Note: the PDK is modified. The flow below ran on ASAP7 with modified .lib files, in which the cells' delays, pin capacitances and power were randomly rescaled. The results are therefore not those of the original ASAP7. The other PDK files (.lef, .gds, wire RC) are unchanged.

==> config.mk <==
export PLATFORM = asap7
export DESIGN_NAME = sync_counter_tracker
export DESIGN_NICKNAME = d
export VERILOG_FILES = /design/src/rtl/sync_counter_pkg.sv /design/src/rtl/sync_delta_classify.sv /design/src/rtl/sync_counter_tracker.sv
export SDC_FILE = /design/constraint.sdc
export NUM_CORES = 1
export LEC_CHECK = 0
export BC_NLDM_LIB_FILES = /design/modified/asap7sc7p5t_AO_RVT_FF_nldm_211120.lib /design/modified/asap7sc7p5t_INVBUF_RVT_FF_nldm_220122.lib /design/modified/asap7sc7p5t_OA_RVT_FF_nldm_211120.lib /design/modified/asap7sc7p5t_SIMPLE_RVT_FF_nldm_211120.lib /design/modified/asap7sc7p5t_SEQ_RVT_FF_nldm_220123.lib
export BUFFER_PORTS_ARGS = -buffer_cell BUFx2_ASAP7_75t_R
export CORE_MARGIN = 1
export CORE_UTILIZATION = 41
export CORNER = BC
export DETAILED_ROUTE_END_ITERATION = 16
export SLEW_MARGIN = 25
export SYNTH_ARGS = -nofsm -noshare
export SYNTH_HDL_FRONTEND = slang
export SYNTH_SLANG_ARGS = --single-unit
==> constraint.sdc <==
# times in ps, capacitances in fF
create_clock -name clk -period 1190 [get_ports clk]
set_input_delay 238 -clock clk [delete_from_list [all_inputs] [get_ports clk]]
set_output_delay 238 -clock clk [all_outputs]
set_load 1 [all_outputs]
==> src/rtl/sync_counter_pkg.sv <==
// Shared types and constants for the 3-bit counter tracker.
package sync_counter_pkg;

    typedef enum logic [1:0] {
        ST_ACQUIRE,
        ST_VERIFY,
        ST_LOCKED
    } state_e;

    typedef enum logic [1:0] {
        DC_HOLD,
        DC_UP,
        DC_DOWN,
        DC_ILLEGAL
    } delta_cls_e;

    localparam logic [2:0] DELTA_UP = 3'd1;
    localparam logic [2:0] DELTA_DN = 3'd7;

endpackage

==> src/rtl/sync_delta_classify.sv <==
// Classifies the modulo-8 difference between two successive counter samples.
module sync_delta_classify
    import sync_counter_pkg::*;
(
    input  logic [2:0]  prev,
    input  logic [2:0]  count_in,
    output delta_cls_e  cls
);

    logic [2:0] delta;

    // 3-bit subtraction gives the wrap-around distance for free (7->0 is +1).
    assign delta = count_in - prev;

    always_comb begin
        cls = DC_ILLEGAL;
        if (delta == 3'd0) begin
            cls = DC_HOLD;
        end else if (delta == DELTA_UP) begin
            cls = DC_UP;
        end else if (delta == DELTA_DN) begin
            cls = DC_DOWN;
        end
    end

endmodule

==> src/rtl/sync_counter_tracker.sv <==
// Tracks a 3-bit up/down counter: direction, steps, illegal jumps, wide position.
// Define SYNC_TRACKER_POS_SAT_EN to saturate pos instead of wrapping.
//
// state      | meaning
// -----------+-----------------------------------------------------------
// ST_ACQUIRE | no reference yet; next sample becomes prev
// ST_VERIFY  | one reference held; a legal delta confirms lock
// ST_LOCKED  | tracking; steps move pos, illegal samples count toward relock
module sync_counter_tracker
    import sync_counter_pkg::*;
#(
    parameter int POS_W     = 16,
    parameter int ERR_LIMIT = 3
) (
    input  logic             clk,
    input  logic             rst_n,
    input  logic             sample_en,
    input  logic [2:0]       count_in,
    input  logic             clr,
    output logic [POS_W-1:0] pos,
    output logic             dir,
    output logic             step,
    output logic             err,
    output logic             locked,
    output logic [7:0]       err_cnt
);

    localparam logic [POS_W-1:0] POS_ONE = POS_W'(1);
    localparam logic [3:0]       BAD_LIM = 4'(ERR_LIMIT);

    state_e           state_q, state_d;
    logic [2:0]       prev_q, prev_d;
    logic [3:0]       bad_run_q, bad_run_d;
    logic [POS_W-1:0] pos_q, pos_d;
    logic             dir_q, dir_d;
    logic             step_q, step_d;
    logic             err_q, err_d;
    logic             locked_q, locked_d;
    logic [7:0]       err_cnt_q, err_cnt_d;

    delta_cls_e       cls;
    logic [POS_W-1:0] pos_up, pos_dn;

    sync_delta_classify u_classify (
        .prev     (prev_q),
        .count_in (count_in),
        .cls      (cls)
    );

`ifdef SYNC_TRACKER_POS_SAT_EN
    localparam logic [POS_W-1:0] POS_MAX = {1'b0, {(POS_W-1){1'b1}}};
    localparam logic [POS_W-1:0] POS_MIN = {1'b1, {(POS_W-1){1'b0}}};

    assign pos_up = (pos_q == POS_MAX) ? pos_q : pos_q + POS_ONE;
    assign pos_dn = (pos_q == POS_MIN) ? pos_q : pos_q - POS_ONE;
`else
    assign pos_up = pos_q + POS_ONE;
    assign pos_dn = pos_q - POS_ONE;
`endif

    always_comb begin
        state_d   = state_q;
        prev_d    = prev_q;
        bad_run_d = bad_run_q;
        pos_d     = pos_q;
        dir_d     = dir_q;
        step_d    = 1'b0;
        err_d     = 1'b0;
        err_cnt_d = err_cnt_q;

        if (sample_en) begin
            prev_d = count_in;
            case (state_q)
                ST_ACQUIRE: state_d = ST_VERIFY;
                ST_VERIFY: begin
                    if (cls != DC_ILLEGAL) state_d = ST_LOCKED;
                end
                ST_LOCKED: begin
                    case (cls)
                        DC_UP: begin
                            pos_d     = pos_up;
                            dir_d     = 1'b1;
                            step_d    = 1'b1;
                            bad_run_d = 4'd0;
                        end
                        DC_DOWN: begin
                            pos_d     = pos_dn;
                            dir_d     = 1'b0;
                            step_d    = 1'b1;
                            bad_run_d = 4'd0;
                        end
                        DC_HOLD: bad_run_d = 4'd0;
                        default: begin
                            err_d = 1'b1;
                            if (err_cnt_q != 8'hFF) err_cnt_d = err_cnt_q + 8'd1;
                            if (bad_run_q + 4'd1 == BAD_LIM) begin
                                state_d   = ST_ACQUIRE;
                                bad_run_d = 4'd0;
                            end else begin
                                bad_run_d = bad_run_q + 4'd1;
                            end
                        end
                    endcase
                end
                default: state_d = ST_ACQUIRE;
            endcase
        end

        // Clear only touches the accumulators; step still reports the sample.
        if (clr) begin
            pos_d     = '0;
            err_cnt_d = 8'd0;
        end

        locked_d = (state_d == ST_LOCKED);
    end

    always_ff @(posedge clk) begin
        if (!rst_n) begin
            state_q   <= ST_ACQUIRE;
            prev_q    <= 3'd0;
            bad_run_q <= 4'd0;
            pos_q     <= '0;
            dir_q     <= 1'b0;
            step_q    <= 1'b0;
            err_q     <= 1'b0;
            locked_q  <= 1'b0;
            err_cnt_q <= 8'd0;
        end else begin
            state_q   <= state_d;
            prev_q    <= prev_d;
            bad_run_q <= bad_run_d;
            pos_q     <= pos_d;
            dir_q     <= dir_d;
            step_q    <= step_d;
            err_q     <= err_d;
            locked_q  <= locked_d;
            err_cnt_q <= err_cnt_d;
        end
    end

    assign pos     = pos_q;
    assign dir     = dir_q;
    assign step    = step_q;
    assign err     = err_q;
    assign locked  = locked_q;
    assign err_cnt = err_cnt_q;

endmodule
==> asap7_excerpts/config.mk <==
# Some lines of asap7/config.mk
# A value set with ?= is a default, which the design's own settings replace.
export DONT_USE_CELLS          = *x1p*_ASAP7* *xp*_ASAP7*
export DONT_USE_CELLS          += SDF* ICG*
export IO_PLACER_H             ?= M4
export IO_PLACER_V             ?= M5
export PLACE_DENSITY ?= 0.60
export MIN_ROUTING_LAYER       ?= M2
export MIN_CLK_ROUTING_LAYER   ?= M4
export MAX_ROUTING_LAYER       ?= M7
==> asap7_excerpts/tech.lef <==
# Some lines of asap7/lef/asap7_tech_1x_201209.lef
LAYER M1
  TYPE ROUTING ;
  DIRECTION VERTICAL ;
  PITCH 0.036 ;
  WIDTH 0.018 ;
END M1
LAYER M2
  TYPE ROUTING ;
  DIRECTION HORIZONTAL ;
  WIDTH 0.018 ;
  PITCH 0.045 0.036 ;
END M2
LAYER M3
  TYPE ROUTING ;
  DIRECTION VERTICAL ;
  PITCH 0.036 ;
  WIDTH 0.018 ;
END M3
LAYER M4
  TYPE ROUTING ;
  DIRECTION HORIZONTAL ;
  PITCH 0.048 ;
  WIDTH 0.024 ;
END M4
LAYER M5
  TYPE ROUTING ;
  DIRECTION VERTICAL ;
  PITCH 0.048 ;
  WIDTH 0.024 ;
END M5
LAYER M6
  TYPE ROUTING ;
  DIRECTION HORIZONTAL ;
  PITCH 0.064 ;
  WIDTH 0.032 ;
END M6
LAYER M7
  TYPE ROUTING ;
  DIRECTION VERTICAL ;
  PITCH 0.064 ;
  WIDTH 0.032 ;
  TYPE ROUTING ;
  DIRECTION VERTICAL ;
END M7
# Some lines of asap7/lef/asap7sc7p5t_28_R_1x_220121a.lef
SITE asap7sc7p5t
  CLASS CORE ;
  SIZE 0.054 BY 0.270 ;
END asap7sc7p5t
==> asap7_excerpts/setRC.tcl <==
# Some lines of asap7/setRC.tcl
# kohm/um and fF/um, for estimates until the routed wires are extracted.
set_layer_rc -layer M2 -resistance 4.62311E-02 -capacitance 1.84542E-01
set_layer_rc -layer M3 -resistance 3.63251E-02 -capacitance 1.53955E-01
set_layer_rc -layer M4 -resistance 2.03083E-02 -capacitance 1.89434E-01
set_layer_rc -layer M5 -resistance 1.93005E-02 -capacitance 1.71593E-01
set_layer_rc -layer M6 -resistance 1.18619E-02 -capacitance 1.76146E-01
set_layer_rc -layer M7 -resistance 1.25311E-02 -capacitance 1.47030E-01
set_wire_rc -signal -resistance 3.23151E-02 -capacitance 1.73323E-01
set_wire_rc -clock -resistance 5.13971E-02 -capacitance 1.44549E-01
==> asap7_excerpts/modified/cells.lib <==
/* Modified .lib (not the original ASAP7 values) */
/* Excerpt of the modified library that the flow read. Cells: for some kinds of gate, the type with
   the most instances after synthesis of the first run. Some cells of the worst setup path after
   layout of the first run are included. Delay tables are given for some arcs of that path, cut to
   the rows and columns near its slews and loads. Of an arc's conditions, only those that set its
   delay on the path are kept. Further tables are examples, with their first few index points only.
   Units and nominal conditions, the same in each file, are given once. Other cells, attributes and
   tables are omitted. */
/* /design/modified/asap7sc7p5t_AO_RVT_FF_nldm_211120.lib (modified) */
library (asap7sc7p5t_AO_RVT_FF_nldm_211120) {
  delay_model : table_lookup;
  capacitive_load_unit (1,ff);
  leakage_power_unit : "1pW";
  time_unit : "1ps";
  voltage_unit : "1V";
  nom_voltage : 0.77;
  lu_table_template (delay_template_7x7_x1) {
    variable_1 : input_net_transition;
    variable_2 : total_output_net_capacitance;
  }
  cell (AO21x1_ASAP7_75t_R) {
    area : 0.08748;
    leakage_power () {
      value : 97.598;
    }
    pin (Y) {
      direction : output;
      function : "(A1 * A2) + (B)";
      timing () {
        related_pin : "B";
        timing_sense : positive_unate;
        timing_type : combinational;
        when : "(!A1 * A2)";
        cell_rise (delay_template_7x7_x1) {
          index_1 ("5, 10");
          index_2 ("0.72, 1.44");
          values ( \
            "11.4807, 13.8502", \
            "13.1333, 15.4716" \
          );
        }
      }
    }
    pin (A1) {
      direction : input;
      capacitance : 0.539407;
    }
    pin (A2) {
      direction : input;
      capacitance : 0.551731;
    }
    pin (B) {
      direction : input;
      capacitance : 0.551983;
    }
  }
}
/* /design/modified/asap7sc7p5t_INVBUF_RVT_FF_nldm_220122.lib (modified) */
library (asap7sc7p5t_INVBUF_RVT_FF_nldm_211120) {
  lu_table_template (delay_template_7x7_x1) {
    variable_1 : input_net_transition;
    variable_2 : total_output_net_capacitance;
  }
  cell (BUFx2_ASAP7_75t_R) {
    area : 0.0729;
    leakage_power () {
      value : 112.202;
    }
    pin (Y) {
      direction : output;
      function : "A";
      timing () {
        related_pin : "A";
        timing_sense : positive_unate;
        timing_type : combinational;
        cell_fall (delay_template_7x7_x1) {
          index_1 ("5, 10");
          index_2 ("2.88, 5.76");
          values ( \
            "15.7616, 19.6152", \
            "17.4176, 21.2416" \
          );
        }
      }
    }
    pin (A) {
      direction : input;
      capacitance : 0.432782;
    }
  }
  cell (INVx1_ASAP7_75t_R) {
    area : 0.04374;
    leakage_power () {
      value : 25.7668;
    }
    pin (Y) {
      direction : output;
      function : "!A";
    }
    pin (A) {
      direction : input;
      capacitance : 0.683716;
    }
  }
  cell (INVx2_ASAP7_75t_R) {
    area : 0.05832;
    pin (Y) {
      direction : output;
      function : "!A";
      timing () {
        related_pin : "A";
        timing_sense : negative_unate;
        timing_type : combinational;
        cell_fall (delay_template_7x7_x1) {
          index_1 ("80, 160");
          index_2 ("11.52, 23.04, 46.08");
          values ( \
            "35.0025, 52.3058, 79.4424", \
            "45.0693, 68.3506, 103.439" \
          );
        }
      }
    }
    pin (A) {
      direction : input;
      capacitance : 1.32045;
    }
  }
}
/* /design/modified/asap7sc7p5t_OA_RVT_FF_nldm_211120.lib (modified) */
library (asap7sc7p5t_OA_RVT_FF_nldm_211120) {
  lu_table_template (delay_template_7x7_x1) {
    variable_1 : input_net_transition;
    variable_2 : total_output_net_capacitance;
  }
  cell (OA211x2_ASAP7_75t_R) {
    area : 0.11664;
    pin (Y) {
      direction : output;
      function : "(A1 * B * C) + (A2 * B * C)";
      timing () {
        related_pin : "A2";
        timing_sense : positive_unate;
        timing_type : combinational;
        cell_rise (delay_template_7x7_x1) {
          index_1 ("10, 20, 40");
          index_2 ("1.44, 2.88");
          values ( \
            "21.9231, 25.0413", \
            "25.0104, 28.1075", \
            "29.552, 32.7272" \
          );
        }
      }
    }
    pin (A1) {
      direction : input;
      capacitance : 0.595283;
    }
    pin (A2) {
      direction : input;
      capacitance : 0.627461;
    }
    pin (B) {
      direction : input;
      capacitance : 0.480719;
    }
    pin (C) {
      direction : input;
      capacitance : 0.491987;
    }
  }
  cell (OA21x2_ASAP7_75t_R) {
    area : 0.10206;
    leakage_power () {
      value : 134.968;
    }
    pin (Y) {
      direction : output;
      function : "(A1 * B) + (A2 * B)";
    }
    pin (A1) {
      direction : input;
      capacitance : 0.680193;
    }
    pin (A2) {
      direction : input;
      capacitance : 0.713339;
    }
    pin (B) {
      direction : input;
      capacitance : 0.699953;
    }
  }
}
/* /design/modified/asap7sc7p5t_SIMPLE_RVT_FF_nldm_211120.lib (modified) */
library (asap7sc7p5t_SIMPLE_RVT_FF_nldm_250407) {
  lu_table_template (delay_template_7x7) {
    variable_1 : input_net_transition;
    variable_2 : total_output_net_capacitance;
  }
  power_lut_template (power_template_7x7) {
    variable_1 : input_transition_time;
    variable_2 : total_output_net_capacitance;
  }
  cell (AND3x1_ASAP7_75t_R) {
    area : 0.08748;
    cell_leakage_power : 76.0891;
    leakage_power () {
      value : 76.0891;
    }
    pin (Y) {
      direction : output;
      function : "(A * B * C)";
      internal_power () {
        related_pin : "C";
        rise_power (power_template_7x7) {
          index_1 ("5, 10");
          index_2 ("0.72, 1.44, 2.88");
          values ( \
            "0.46352, 0.476108, 0.491297", \
            "0.449852, 0.462304, 0.477541" \
          );
        }
      }
    }
    pin (A) {
      direction : input;
      capacitance : 0.483458;
    }
    pin (B) {
      direction : input;
      capacitance : 0.453211;
    }
    pin (C) {
      direction : input;
      capacitance : 0.477609;
    }
  }
  cell (AND4x1_ASAP7_75t_R) {
    area : 0.10206;
    pin (Y) {
      direction : output;
      function : "(A * B * C * D)";
      timing () {
        related_pin : "D";
        timing_sense : positive_unate;
        timing_type : combinational;
        cell_rise (delay_template_7x7) {
          index_1 ("10, 20, 40, 80, 160, 320");
          index_2 ("0.72, 1.44, 2.88");
          values ( \
            "31.214, 35.281, 42.0998", \
            "32.6806, 36.747, 43.5605", \
            "34.7055, 38.8726, 45.7984", \
            "37.7165, 41.9688, 49.0088", \
            "42.1878, 46.6807, 54.0031", \
            "48.2185, 53.181, 61.1321" \
          );
        }
      }
    }
    pin (A) {
      direction : input;
      capacitance : 0.486617;
    }
    pin (B) {
      direction : input;
      capacitance : 0.454256;
    }
    pin (C) {
      direction : input;
      capacitance : 0.452962;
    }
    pin (D) {
      direction : input;
      capacitance : 0.466241;
    }
  }
  cell (FAx1_ASAP7_75t_R) {
    area : 0.20412;
    cell_leakage_power : 107.618;
    leakage_power () {
      value : 107.618;
    }
    pin (CON) {
      direction : output;
      function : "(!A * !B) + (!A * !CI) + (!B * !CI)";
      timing () {
        related_pin : "CI";
        timing_sense : negative_unate;
        timing_type : combinational;
        when : "(!A * B)";
        cell_rise (delay_template_7x7) {
          index_1 ("40, 80, 160");
          index_2 ("2.88, 5.76");
          values ( \
            "51.9899, 73.8044", \
            "67.4536, 92.4959", \
            "88.4019, 120.744" \
          );
        }
      }
    }
    pin (SN) {
      direction : output;
      function : "(A * B * !CI) + (A * !B * CI) + (!A * B * CI) + (!A * !B * !CI)";
    }
    pin (A) {
      direction : input;
      capacitance : 1.75722;
    }
    pin (B) {
      direction : input;
      capacitance : 1.9281;
    }
    pin (CI) {
      direction : input;
      capacitance : 1.42011;
    }
  }
  cell (NAND2x1_ASAP7_75t_R) {
    area : 0.08748;
    cell_leakage_power : 51.116;
    leakage_power () {
      value : 51.116;
    }
    pin (Y) {
      direction : output;
      function : "(!A) + (!B)";
    }
    pin (A) {
      direction : input;
      capacitance : 1.01424;
    }
    pin (B) {
      direction : input;
      capacitance : 1.01572;
    }
  }
  cell (NAND2x2_ASAP7_75t_R) {
    area : 0.1458;
    pin (Y) {
      direction : output;
      function : "(!A) + (!B)";
      timing () {
        related_pin : "B";
        timing_sense : negative_unate;
        timing_type : combinational;
        cell_rise (delay_template_7x7) {
          index_1 ("40, 80, 160");
          index_2 ("5.76, 11.52, 23.04");
          values ( \
            "34.6519, 48.4778, 71.8213", \
            "46.6185, 64.7875, 92.6387", \
            "64.0423, 88.0785, 124.746" \
          );
        }
      }
    }
    pin (A) {
      direction : input;
      capacitance : 1.97314;
    }
    pin (B) {
      direction : input;
      capacitance : 2.08845;
    }
  }
  cell (NOR2x1_ASAP7_75t_R) {
    area : 0.08748;
    cell_leakage_power : 43.5793;
    leakage_power () {
      value : 43.5793;
    }
    pin (Y) {
      direction : output;
      function : "(!A * !B)";
    }
    pin (A) {
      direction : input;
      capacitance : 0.81708;
    }
    pin (B) {
      direction : input;
      capacitance : 0.828143;
    }
  }
  cell (NOR2x2_ASAP7_75t_R) {
    area : 0.1458;
    pin (Y) {
      direction : output;
      function : "(!A * !B)";
      timing () {
        related_pin : "A";
        timing_sense : negative_unate;
        timing_type : combinational;
        cell_fall (delay_template_7x7) {
          index_1 ("80, 160");
          index_2 ("1.44, 2.88, 5.76");
          values ( \
            "27.0843, 32.9961, 42.9681", \
            "35.7405, 43.3239, 56.307" \
          );
        }
      }
    }
    pin (A) {
      direction : input;
      capacitance : 1.58123;
    }
    pin (B) {
      direction : input;
      capacitance : 1.66993;
    }
  }
  cell (OR2x2_ASAP7_75t_R) {
    area : 0.08748;
    pin (Y) {
      direction : output;
      function : "(A) + (B)";
      timing () {
        related_pin : "A";
        timing_sense : positive_unate;
        timing_type : combinational;
        cell_fall (delay_template_7x7) {
          index_1 ("10, 20, 40");
          index_2 ("1.44, 2.88");
          values ( \
            "14.7791, 16.8168", \
            "16.634, 18.6726", \
            "19.4891, 21.5956" \
          );
        }
      }
    }
    pin (A) {
      direction : input;
      capacitance : 0.470778;
    }
    pin (B) {
      direction : input;
      capacitance : 0.469074;
    }
  }
  cell (OR3x1_ASAP7_75t_R) {
    area : 0.08748;
    cell_leakage_power : 63.3418;
    leakage_power () {
      value : 63.3418;
    }
    pin (Y) {
      direction : output;
      function : "(A) + (B) + (C)";
    }
    pin (A) {
      direction : input;
      capacitance : 0.53603;
    }
    pin (B) {
      direction : input;
      capacitance : 0.502813;
    }
    pin (C) {
      direction : input;
      capacitance : 0.52994;
    }
  }
  cell (XNOR2x2_ASAP7_75t_R) {
    area : 0.16038;
    cell_leakage_power : 104.968;
    leakage_power () {
      value : 104.968;
    }
    pin (Y) {
      direction : output;
      function : "(A * B) + (!A * !B)";
      timing () {
        related_pin : "A";
        timing_sense : non_unate;
        timing_type : combinational;
        cell_rise (delay_template_7x7) {
          index_1 ("5, 10");
          index_2 ("1.44, 2.88");
          values ( \
            "27.9927, 31.0536", \
            "29.5524, 32.6207" \
          );
        }
      }
      internal_power () {
        related_pin : "B";
        rise_power (power_template_7x7) {
          index_1 ("5, 10");
          index_2 ("1.44, 2.88");
          values ( \
            "1.88345, 1.91318", \
            "1.86546, 1.8934" \
          );
        }
      }
    }
    pin (A) {
      direction : input;
      capacitance : 1.03895;
    }
    pin (B) {
      direction : input;
      capacitance : 0.973766;
    }
  }
}
/* /design/modified/asap7sc7p5t_SEQ_RVT_FF_nldm_220123.lib (modified) */
library (asap7sc7p5t_SEQ_RVT_FF_nldm_220123) {
  lu_table_template (delay_template_7x7) {
    variable_1 : input_net_transition;
    variable_2 : total_output_net_capacitance;
  }
  power_lut_template (passive_power_template_7x1) {
    variable_1 : input_transition_time;
  }
  cell (DFFHQNx1_ASAP7_75t_R) {
    area : 0.2916;
    leakage_power () {
      value : 195.907;
    }
    pin (QN) {
      direction : output;
      function : "IQN";
      timing () {
        related_pin : "CLK";
        timing_sense : non_unate;
        timing_type : rising_edge;
        cell_rise (delay_template_7x7) {
          index_1 ("5, 10");
          index_2 ("0.72, 1.44, 2.88");
          values ( \
            "29.0292, 31.8941, 36.5783", \
            "30.3819, 33.2126, 37.9021" \
          );
        }
      }
    }
    pin (CLK) {
      direction : input;
      capacitance : 0.54289;
      internal_power () {
        when : "(!D * !QN)";
        fall_power (passive_power_template_7x1) {
          index_1 ("5, 10");
          values ( \
            "1.05841, 1.04987" \
          );
        }
      }
    }
    pin (D) {
      direction : input;
      capacitance : 0.646204;
    }
    ff (IQN,IQNN) {
      clocked_on : "CLK";
      next_state : "!D";
    }
  }
}
# results with the modified .lib
# Use of the excerpt's cells after synthesis of the first run
# cell_type n area_um2
set synth_cells_by_type {}
lappend synth_cells_by_type {INVx1 40 1.750}
lappend synth_cells_by_type {DFFHQNx1 37 10.789}
lappend synth_cells_by_type {AND3x1 24 2.100}
lappend synth_cells_by_type {BUFx2 18 1.312}
lappend synth_cells_by_type {OA21x2 16 1.633}
lappend synth_cells_by_type {OR3x1 16 1.400}
lappend synth_cells_by_type {AND4x1 14 1.429}
lappend synth_cells_by_type {NAND2x1 14 1.225}
lappend synth_cells_by_type {AO21x1 12 1.050}
lappend synth_cells_by_type {XNOR2x2 11 1.764}
lappend synth_cells_by_type {OA211x2 11 1.283}
lappend synth_cells_by_type {NOR2x1 6 0.525}
lappend synth_cells_by_type {FAx1 2 0.408}
lappend synth_cells_by_type {OR2x2 2 0.175}
lappend synth_cells_by_type {NAND2x2 1 0.146}
lappend synth_cells_by_type {NOR2x2 1 0.146}
lappend synth_cells_by_type {INVx2 1 0.058}
lappend synth_cells_by_type {{other types (20)} 76 9.477}
lappend synth_cells_by_type {total 302 36.669}

# Worst setup path after layout of the first run, arc by arc
# Loads are pin plus wire capacitance. Wire resistance can move a delay away from a plain table lookup.
dict set report layout_launch {
  path_type {input port to flip-flop}
  port_arrival_ps 238.0
}
# cell_type arc edge_in_out input_wire_delay_ps input_transition_ps load_fF arc_delay_ps t_out_ps
set layout_path_arcs {}
lappend layout_path_arcs {BUFx2 {A -> Y} {fall -> fall} 0.0 0.1 3.38 14.7 252.7}
lappend layout_path_arcs {OR2x2 {A -> Y} {fall -> fall} 0.2 12.1 1.47 15.2 268.1}
lappend layout_path_arcs {FAx1 {CI -> SN} {fall -> rise} 0.1 7.0 4.65 105.9 374.1}
lappend layout_path_arcs {NOR2x2 {A -> Y} {rise -> fall} 0.3 141.5 4.23 46.6 421.1}
lappend layout_path_arcs {NAND2x2 {B -> Y} {fall -> rise} 0.3 56.3 16.47 64.9 486.3}
lappend layout_path_arcs {INVx2 {A -> Y} {rise -> fall} 2.3 94.7 18.04 44.8 533.4}
lappend layout_path_arcs {FAx1 {CI -> CON} {fall -> rise} 4.4 71.2 3.55 69.6 607.3}
lappend layout_path_arcs {AND4x1 {D -> Y} {rise -> rise} 0.3 95.6 0.57 37.7 645.3}
lappend layout_path_arcs {OR3x1 {C -> Y} {rise -> rise} 0.0 14.5 1.14 12.1 657.4}
lappend layout_path_arcs {AO221x1 {A2 -> Y} {rise -> rise} 0.1 8.5 3.33 31.6 689.2}
lappend layout_path_arcs {AND4x1 {D -> Y} {rise -> rise} 0.3 28.5 1.75 39.1 728.5}
lappend layout_path_arcs {OA211x2 {A2 -> Y} {rise -> rise} 0.2 24.7 0.61 24.3 753.0}
lappend layout_path_arcs {AO21x1 {B -> Y} {rise -> rise} 0.0 9.3 0.80 13.1 766.1}
dict set report layout_path_end {
  t_arrival_ps 766.2
  required_time_ps 1221.1
  setup_slack_ps 454.9
}

# results with the modified .lib
==> flow_summary.yaml, run 1 <==
timing:
  rsz0062_at_grt: "no"
  setup_viol: 0
  finalHoldViolations: 0
  fmax_ghz: 1.360
  period_minus_slack_ps: 735.1
  holdWs_ps: 39.04
  clock_skew_ps: 3.784
  tightestPinTransition_ps: 141.5
  fin_crit_sh_pct: 61.78
  finalSetupTns_ps: 0
  drv_slew: 0
  worst_slack_ps: 454.9
  slew-limit-headroom_pct: 55.77
critical_path:
  reg2reg_slack_ps: 623
  worstSetupPathType: "in -> reg"
  startpoint_type: "primary input"
  crit_arrival_ps: 766
  startpoint: "count_in[0]"
  worstPathMaxFanout: 21
  crit_chain: "BUFx2 -> OR2x2 -> FAx1 -> NOR2x2 -> NAND2x2 -> INVx2 -> FAx1 -> AND4x1 -> OR3x1 -> AO221x1 -> AND4x1 -> OA211x2 -> AO21x1"
  cpMaxStageDelayCell: "FAx1"
  slowest_delay_ps: 106
  critPathCaptureType: "flip-flop"
  required_ps: 1221
  r2r-start: "prev_q[0]"
yosys:
  synthCells: 302
  async_flop_share_pct: 0
  synth-seq-cells: 37
  syn-cell-area_um2: 36.67
  synth.avg_cell_area_um2: 0.1214
  ys.warnings.count: 1
  synth_commonest_cells: "INVx1 (40), DFFHQNx1 (37), AND3x1 (24)"
  ys_top_cells_by_area: "DFFHQNx1 (29%), AND3x1 (5.7%), XNOR2x2 (4.8%), INVx1 (4.8%), OA21x2 (4.5%)"
  synth_top_area_cell: "DFFHQNx1"
  synth_nets: 311
  synth_flop_cell: "DFFHQNx1"
  synth.most_common_cell: "INVx1"
  yosysSeqAreaShare_pct: 29.42
  synth_top_area_share_pct: 29.42
  synth.distinct_cells: 37
place:
  detailed_place_hpwl_um: 520.5
  place.gp.congestion: 0.5683
  dp_slack_ps: 411.1
  io_buffer_count: 34
route:
  routedWlPerCell_um: 1.836
  ant_nets: 0
  routed_wl_um: 718
  drtIter0Drc: 73
  drc: 0
  vias: 2768
  drtPass1Iterations: 3
  vias_per_cell: 7.079
worst_hold_path:
  hold_path.class: "reg -> reg"
  worstHoldStart: "err_cnt[7]"
cts:
  numCtsBuffers: 5
  hold_buffers: 0
  h-tree-depth: 2
  clk_pin_slew_ps: 30
  cts.path.max_buffers: 2
  clkSinkCount: 37
  clock_latency_ps: 40
  cts_tree: "built"
  cts_setup_buffers: 0
  cts-root-buf: "BUFx2"
  cts_resized: 0
pwr:
  power.density_nw_per_um2: 2960
  leakagePower_nw: 28.72
  irDropWorstVdd_mv: 0.7745
floorplanning:
  start_util_pct: 42.51
  die_x_um: 11.46
  num_rows: 34
  core_area_um2: 86.26
  fp.dieH_um: 11.46
  ios: 35
  fp.dieArea_um2: 131.3
cells_and_area:
  layout-drive-gt1-share_pct: 33.13
  area_growth_pct: 9.184
  diodes: 0
  final_util_pct: 46.42
  final_nets: 331
grt:
  gr-total-overflow: 0
  grt_max_degree: 23
  grt_pass1_vias: 2481
  grt_pass1_wl_um: 1191
  track_usage_pct: 6.781
outcome:
  outcome: "complete, no violations"
job:
  maxCapViolCount: 0
## where the power goes
group | switching [W] | total, W | internal [W]
combinational | 0.0000100 | 0.0000197 | 0.00000963
sequential | 0.000000629 | 0.0000692 | 0.0000685
clock | 0.0000180 | 0.0000297 | 0.0000117
## metrics by stage
step             power, W  area, um^2  instances
2_1_floorplan  0.00009140       36.67        302
3_3_place_gp   0.00009151       39.47        383
3_5_place_dp   0.00009158       39.47        383
4_1_cts         0.0001191       40.04        391
5_1_grt         0.0001214       40.04        391
6_report        0.0001185       40.04        391
## worst max-delay path, delay by kind of cell
kind                       cells  cell delay (ps)
adders and majority gates      2              175
AOI/OAI and AO/OA              3               69
and+or+nand+nor                6              216
buffers and inverters          2               59
## sequential cells by signal (all words and copies together), names as in the netlist, 2 cells and up
name,flops
prev_q,3
state_q,2
err_cnt,8
bad_run_q,4
pos,16
## cells by family (layout without fill, tap and decap cells)
| logic type | Yosys count | count (layout) | synth area share (%) |
|---|---|---|---|
| adder cells (fa/ha/maj) | 2 | 2 | 1.113 |
| XOR/XNOR | 15 | 15 | 6.640 |
| flip-flops | 37 | 37 | 29.42 |
| buffers and inverters | 62 | 83 | 9.463 |
| AO/OA/AOI/OAI | 70 | 70 | 22.98 |
| AND/OR/NAND/NOR | 116 | 116 | 30.38 |
## path summary, 6_finish.rpt
path | endpoint | cells after the start
setup / recovery | pos[10] | 13
hold / removal | err_cnt[7] | 1
setup reg to reg | pos[10] | 12
hold reg to reg | err_cnt[7] | 1
## final cells by class
class	count	area (um^2)
Multi-Input combinational cell	203	22.41
Timing Repair Buffer	34	2.479
Sequential cell	37	10.79
Tap cell	68	1.983
Inverter	41	1.808
Clock buffer	5	0.3645
Clock inverter	3	0.2041
Fill cell	477	46.22
## cells in the final DEF (no fill, tap or decap)
cell type,Yosys,layout
XNOR2x1,2,2
AND3x1,24,24
AND2x2,12,12
NOR3x1,1,1
DFFHQNx1,37,37
AOI21x1,6,6
XNOR2x2,11,11
NAND2x2,1,1
OR2x2,2,2
XOR2x2,2,2
INVx1,40,40
AND5x1,5,5
OA31x2,4,4
AO32x1,2,2
AO21x1,12,12
OA22x2,1,1
AND2x4,2,2
AOI221x1,1,1
AOI211x1,3,3
BUFx2,18,39
OR3x1,16,16
AO221x1,1,1
OR5x1,5,5
INVx4,0,1
OA21x2,16,16
FAx1,2,2
INVx2,1,3
OA211x2,11,11
NOR2x1,6,6
NAND2x1,14,14
AO211x2,1,1
AND4x1,14,14
OR4x1,13,13
NOR2x2,1,1
OAI21x1,12,12
## layer usage
layer	wire length (um)	GRT usage [%]	up-vias
M1	-	-	1098
M2	309	16.07	1496
M3	336	13.37	154
M4	55	1.864	20
M5	17	1.617	0
M6	0	0	0
M7	0	0	-
No activity file was read; power rests on OpenSTA's default activity.
==> run 2: changes to the inputs <==
- clock period: 1190 -> 609 ps (I/O delays scaled with it)
# results with the modified .lib
==> run 2 against run 1 <==
Critical path depth did not move; register-to-register slack got worse by 520 ps; sequential cell count did not move; cell count rose by 0.26%; die area did not move; setup slack got worse by 400 ps; hold slack got worse by 0.16 ps; first-iteration DRC count fell by 19%; non-clock buffer count rose by 1; critical path type unchanged; critical endpoint unchanged; largest power group unchanged.
==> flow_summary.yaml, run 2 (synthesized netlist as in run 1, its figures left out) <==
place:
  detailed_place_hpwl_um: 530.5
  place.gp.congestion: 0.5403
  io_buffer_count: 34
  placedCellCount: 384
timing:
  fmax_ghz: 1.807
  period_minus_slack_ps: 553.3
  setup_viol: 0
  tightestPinTransition_ps: 141.2
  rsz0062_at_grt: "no"
  clock_skew_ps: 3.527
  fin_crit_sh_pct: 90.86
  finalHoldViolations: 0
  slew-limit-headroom_pct: 55.89
  finalSetupTns_ps: 0
  drv_slew: 0
critical_path:
  reg2reg_slack_ps: 108
  r2r_cells: 12
  worstSetupPathType: "in -> reg"
  startpoint_type: "primary input"
  critPathCaptureType: "flip-flop"
  worstPathMaxFanout: 21
  reg2reg_to: "pos[10]"
  required_ps: 640
  crit_arrival_ps: 584
  r2r-start: "prev_q[0]"
worst_hold_path:
  worstHoldStart: "err_cnt[7]"
  hold_path_end: "err_cnt[7]"
  hold_path.class: "reg -> reg"
  holdPathStages: 1
cells_and_area:
  final_nets: 332
  diodes: 0
  layout-drive-gt1-share_pct: 33.33
  area_growth_pct: 9.423
  final_cell_mix: "INVx1 (40), BUFx2 (39), DFFHQNx1 (37)"
  final_cells: 392
  largest_reg_flops: 16
  layout.cells.most_common: "INVx1"
cts:
  h-tree-depth: 2
  cts_resized: 0
  cts-root-buf: "BUFx2"
  cts_setup_buffers: 0
  clock_latency_ps: 39
  clkSinkCount: 37
  cts.path.max_buffers: 2
  numCtsBuffers: 5
  clk_pin_slew_ps: 30
  cts_tree: "built"
  hold_buffers: 0
grt:
  grt_max_degree: 23
  grt_pass1_vias: 2517
  gr-total-overflow: 0
  grt_pass1_wl_um: 1187
  track_usage_pct: 6.754
route:
  wl_m3_um: 340
  vias: 2722
  routed_wl_um: 725
  m2Wirelength_um: 307
  drc: 0
  routedWlPerCell_um: 1.849
  wl_m4_um: 61
  highest_layer: "M5"
  drtIter0Drc: 59
  ant_nets: 0
  vias_per_cell: 6.944
  drtPass1Iterations: 4
floorplanning:
  fp.dieArea_um2: 131.3
  fp.dieH_um: 11.46
  start_util_pct: 42.51
  num_rows: 34
  core_area_um2: 86.26
  ios: 35
  die_x_um: 11.46
pwr:
  power.density_nw_per_um2: 5769
  leakagePower_nw: 28.88
  irDropWorstVdd_mv: 1.657
job:
  maxCapViolCount: 0
outcome:
  outcome: "complete, no violations"
==> run 2: cell count changes in the layout (fill, tap and decap cells not counted), sizes merged <==
cell  change
BUF       +1
==> run 2: how the worst max path moves through the flow <==
stage,startpoint,end,slack [ps],cells past startpoint
floorplan,count_in[0],pos[10],52,13
global placement,count_in[0],pos[10],25,13
detailed placement,count_in[0],pos[10],13,13
CTS,count_in[0],pos[10],58,13
global route,count_in[0],pos[10],38,13
finish,count_in[0],pos[10],56,13
==> run 2: final cells by class <==
| cell class | count | area [um^2] |
|---|---|---|
| Inverter | 41 | 1.808 |
| Clock inverter | 3 | 0.2041 |
| Sequential cell | 37 | 10.79 |
| Clock buffer | 5 | 0.3645 |
| Multi-Input combinational cell | 203 | 22.41 |
| Timing Repair Buffer | 35 | 2.566 |
| Tap cell | 68 | 1.983 |
| Fill cell | 490 | 46.13 |
==> run 2: critical path, stage by stage <==
cell     delay (ps)
BUFx2            15
OR2x2            15
FAx1            106
NOR2x2           47
NAND2x2          26
INVx2            28
FAx1             61
AND4x1           38
OR3x1            13
AO221x1          32
AND4x1           39
OA211x2          24
AO21x1           13
==> run 2: per-stage QoR <==
step | setup slack, ps | util (%) | total power, W | cell area, um^2 | hold WS, ps
finish | 55.67 | 46.52 | 0.0002315 | 40.12 | 38.89
global route | 37.53 | 46.52 | 0.0002370 | 40.12 | 40.74
CTS | 58.10 | 46.52 | 0.0002332 | 40.12 | 39.30
detailed placement | 12.72 | 45.86 | 0.0001794 | 39.56 | 38.02
global placement | 24.70 | 45.86 | 0.0001794 | 39.56 | 37.98
floorplan | 51.54 | - | 0.0001786 | 36.67 | 36.43
==> run 2: power by group <==
| part | total, W | internal (W) | switching [W] |
|---|---|---|---|
| Clock | 0.0000573 | 0.0000228 | 0.0000345 |
| Sequential | 0.000135 | 0.000134 | 0.00000124 |
| Combinational | 0.0000390 | 0.0000192 | 0.0000197 |
==> run 2: metal layers <==
metal	track usage [%]	up-vias
M1	-	1101
M2	15.91	1449
M3	13.03	155
M4	2.435	17
M5	1.524	0
M6	0	0
M7	0	-
==> run 3: changes to the inputs <==
- CORE_UTILIZATION: 41 -> 45
- PLACE_DENSITY: unset -> 0.68
# results with the modified .lib
==> run 3 against run 2 <==
Count of clock-buffer cells in the layout unchanged; critical path depth is the same; clock power down 1%; first-iteration DRC count up 14%; design area is 0.15% lower; largest power group unchanged.
==> flow_summary.yaml, run 3 (synthesized netlist as in run 1, its figures left out) <==
timing:
  tightestPinTransition_ps: 141.0
  finalSetupTns_ps: 0
  slew-limit-headroom_pct: 55.94
  fmax_ghz: 1.808
  drv_slew: 0
  period_minus_slack_ps: 553.2
  fin_crit_sh_pct: 90.84
  setup_viol: 0
  finalHoldViolations: 0
  rsz0062_at_grt: "no"
  clock_skew_ps: 3.592
floorplanning:
  core_area_um2: 79.87
  fp.dieArea_um2: 121.6
  start_util_pct: 45.91
  fp.dieH_um: 11.03
  die_x_um: 11.03
  num_rows: 33
  ios: 35
critical_path:
  worstPathMaxFanout: 21
  reg2reg_slack_ps: 108
  worstSetupEndpoint: "pos[10]"
  reg2reg_to: "pos[10]"
  startpoint: "count_in[0]"
  worstSetupPathType: "in -> reg"
  r2r-start: "prev_q[0]"
  r2r_cells: 12
  critPathCaptureType: "flip-flop"
  required_ps: 640
  crit_arrival_ps: 585
  startpoint_type: "primary input"
grt:
  grt_pass1_vias: 2535
  grt_max_degree: 23
  gr-total-overflow: 0
  track_usage_pct: 7.143
  grt_pass1_wl_um: 1162
route:
  ant_nets: 0
  drtPass1Iterations: 3
  drtIter0Drc: 67
  vias: 2769
  routed_wl_um: 708
  drc: 0
  vias_per_cell: 7.100
  routedWlPerCell_um: 1.815
outcome:
  outcome: "complete, no violations"
cells_and_area:
  area_growth_pct: 9.263
  final_util_pct: 50.16
  layout.cells.most_common: "INVx1"
  final_cell_mix: "INVx1 (40), BUFx2 (39), DFFHQNx1 (37)"
  largest_reg_flops: 16
  final_area_um2: 40.07
  layout-drive-gt1-share_pct: 33.33
  final_nets: 332
  diodes: 0
cts:
  h-tree-depth: 2
  numCtsBuffers: 5
  clock_latency_ps: 39
  hold_buffers: 0
  clkSinkCount: 37
  clk_pin_slew_ps: 29
  cts.path.max_buffers: 2
  cts_tree: "built"
  cts_setup_buffers: 0
  cts_resized: 0
  cts-root-buf: "BUFx2"
pwr:
  leakagePower_nw: 28.88
  power.density_nw_per_um2: 5761
  irDropWorstVdd_mv: 1.792
place:
  place.gp.congestion: 0.5276
  placed_cell_area_um2: 39.50
  detailed_place_hpwl_um: 510.5
  io_buffer_count: 34
worst_hold_path:
  hold_path.class: "reg -> reg"
  holdPathStages: 1
job:
  maxCapViolCount: 0
## run 3: cell counts in the layout (fill, tap and decap cells not counted)
Identical to the previous run, type by type.
## run 3: cell type report
cell class	count	area (um^2)
clock buffer	5	0.3645
clock inverter	3	0.2041
fill	462	39.80
inverter	41	1.808
multi-input combinational	203	22.41
sequential	37	10.79
tap	66	1.925
timing repair buffer	35	2.566
## run 3: worst min path at each step
stage / startpoint / endpoint / slack, ps
2_1_floorplan: err_cnt[7] / err_cnt[7] / 36
3_3_place_gp: err_cnt[7] / err_cnt[7] / 38
3_5_place_dp: err_cnt[7] / err_cnt[7] / 38
4_1_cts: err_cnt[7] / err_cnt[7] / 39
5_1_grt: err_cnt[7] / err_cnt[7] / 40
6_report: err_cnt[7] / err_cnt[7] / 39
## run 3: metrics by stage
| stage | hold slack [ps] | std cells | worst slack [ps] | power (W) |
|---|---|---|---|---|
| detailed placement | 38.01 | 382 | 13.71 | 0.0001793 |
| floorplan | 36.43 | 302 | 51.54 | 0.0001786 |
| global placement | 37.53 | 382 | 25.36 | 0.0001791 |
| finish | 38.73 | 390 | 55.80 | 0.0002308 |
| global route | 40.37 | 390 | 36.63 | 0.0002362 |
| CTS | 39.18 | 390 | 58.52 | 0.0002316 |
## run 3: worst max-delay path, stage by stage
cell and delay, ps:
BUFx2 15, OR2x2 15, FAx1 106, NOR2x2 47, NAND2x2 26, INVx2 29
FAx1 63, AND4x1 38, OR3x1 12, AO221x1 31, AND4x1 38, OA211x2 24
AO21x1 13
## run 3: routing by layer
| metal | wire length [um] | GRT usage [%] |
|---|---|---|
| M7 | 0 | 0 |
| M6 | 0 | 0 |
| M5 | 16 | 1.570 |
| M4 | 68 | 2.431 |
| M3 | 334 | 13.64 |
| M2 | 289 | 17.15 |
## run 3: where the power goes
group          internal [W]  leakage [nW]  switching, W
clock network     0.0000228         0.384     0.0000337
registers          0.000134          7.91    0.00000124
logic             0.0000192          20.6     0.0000199
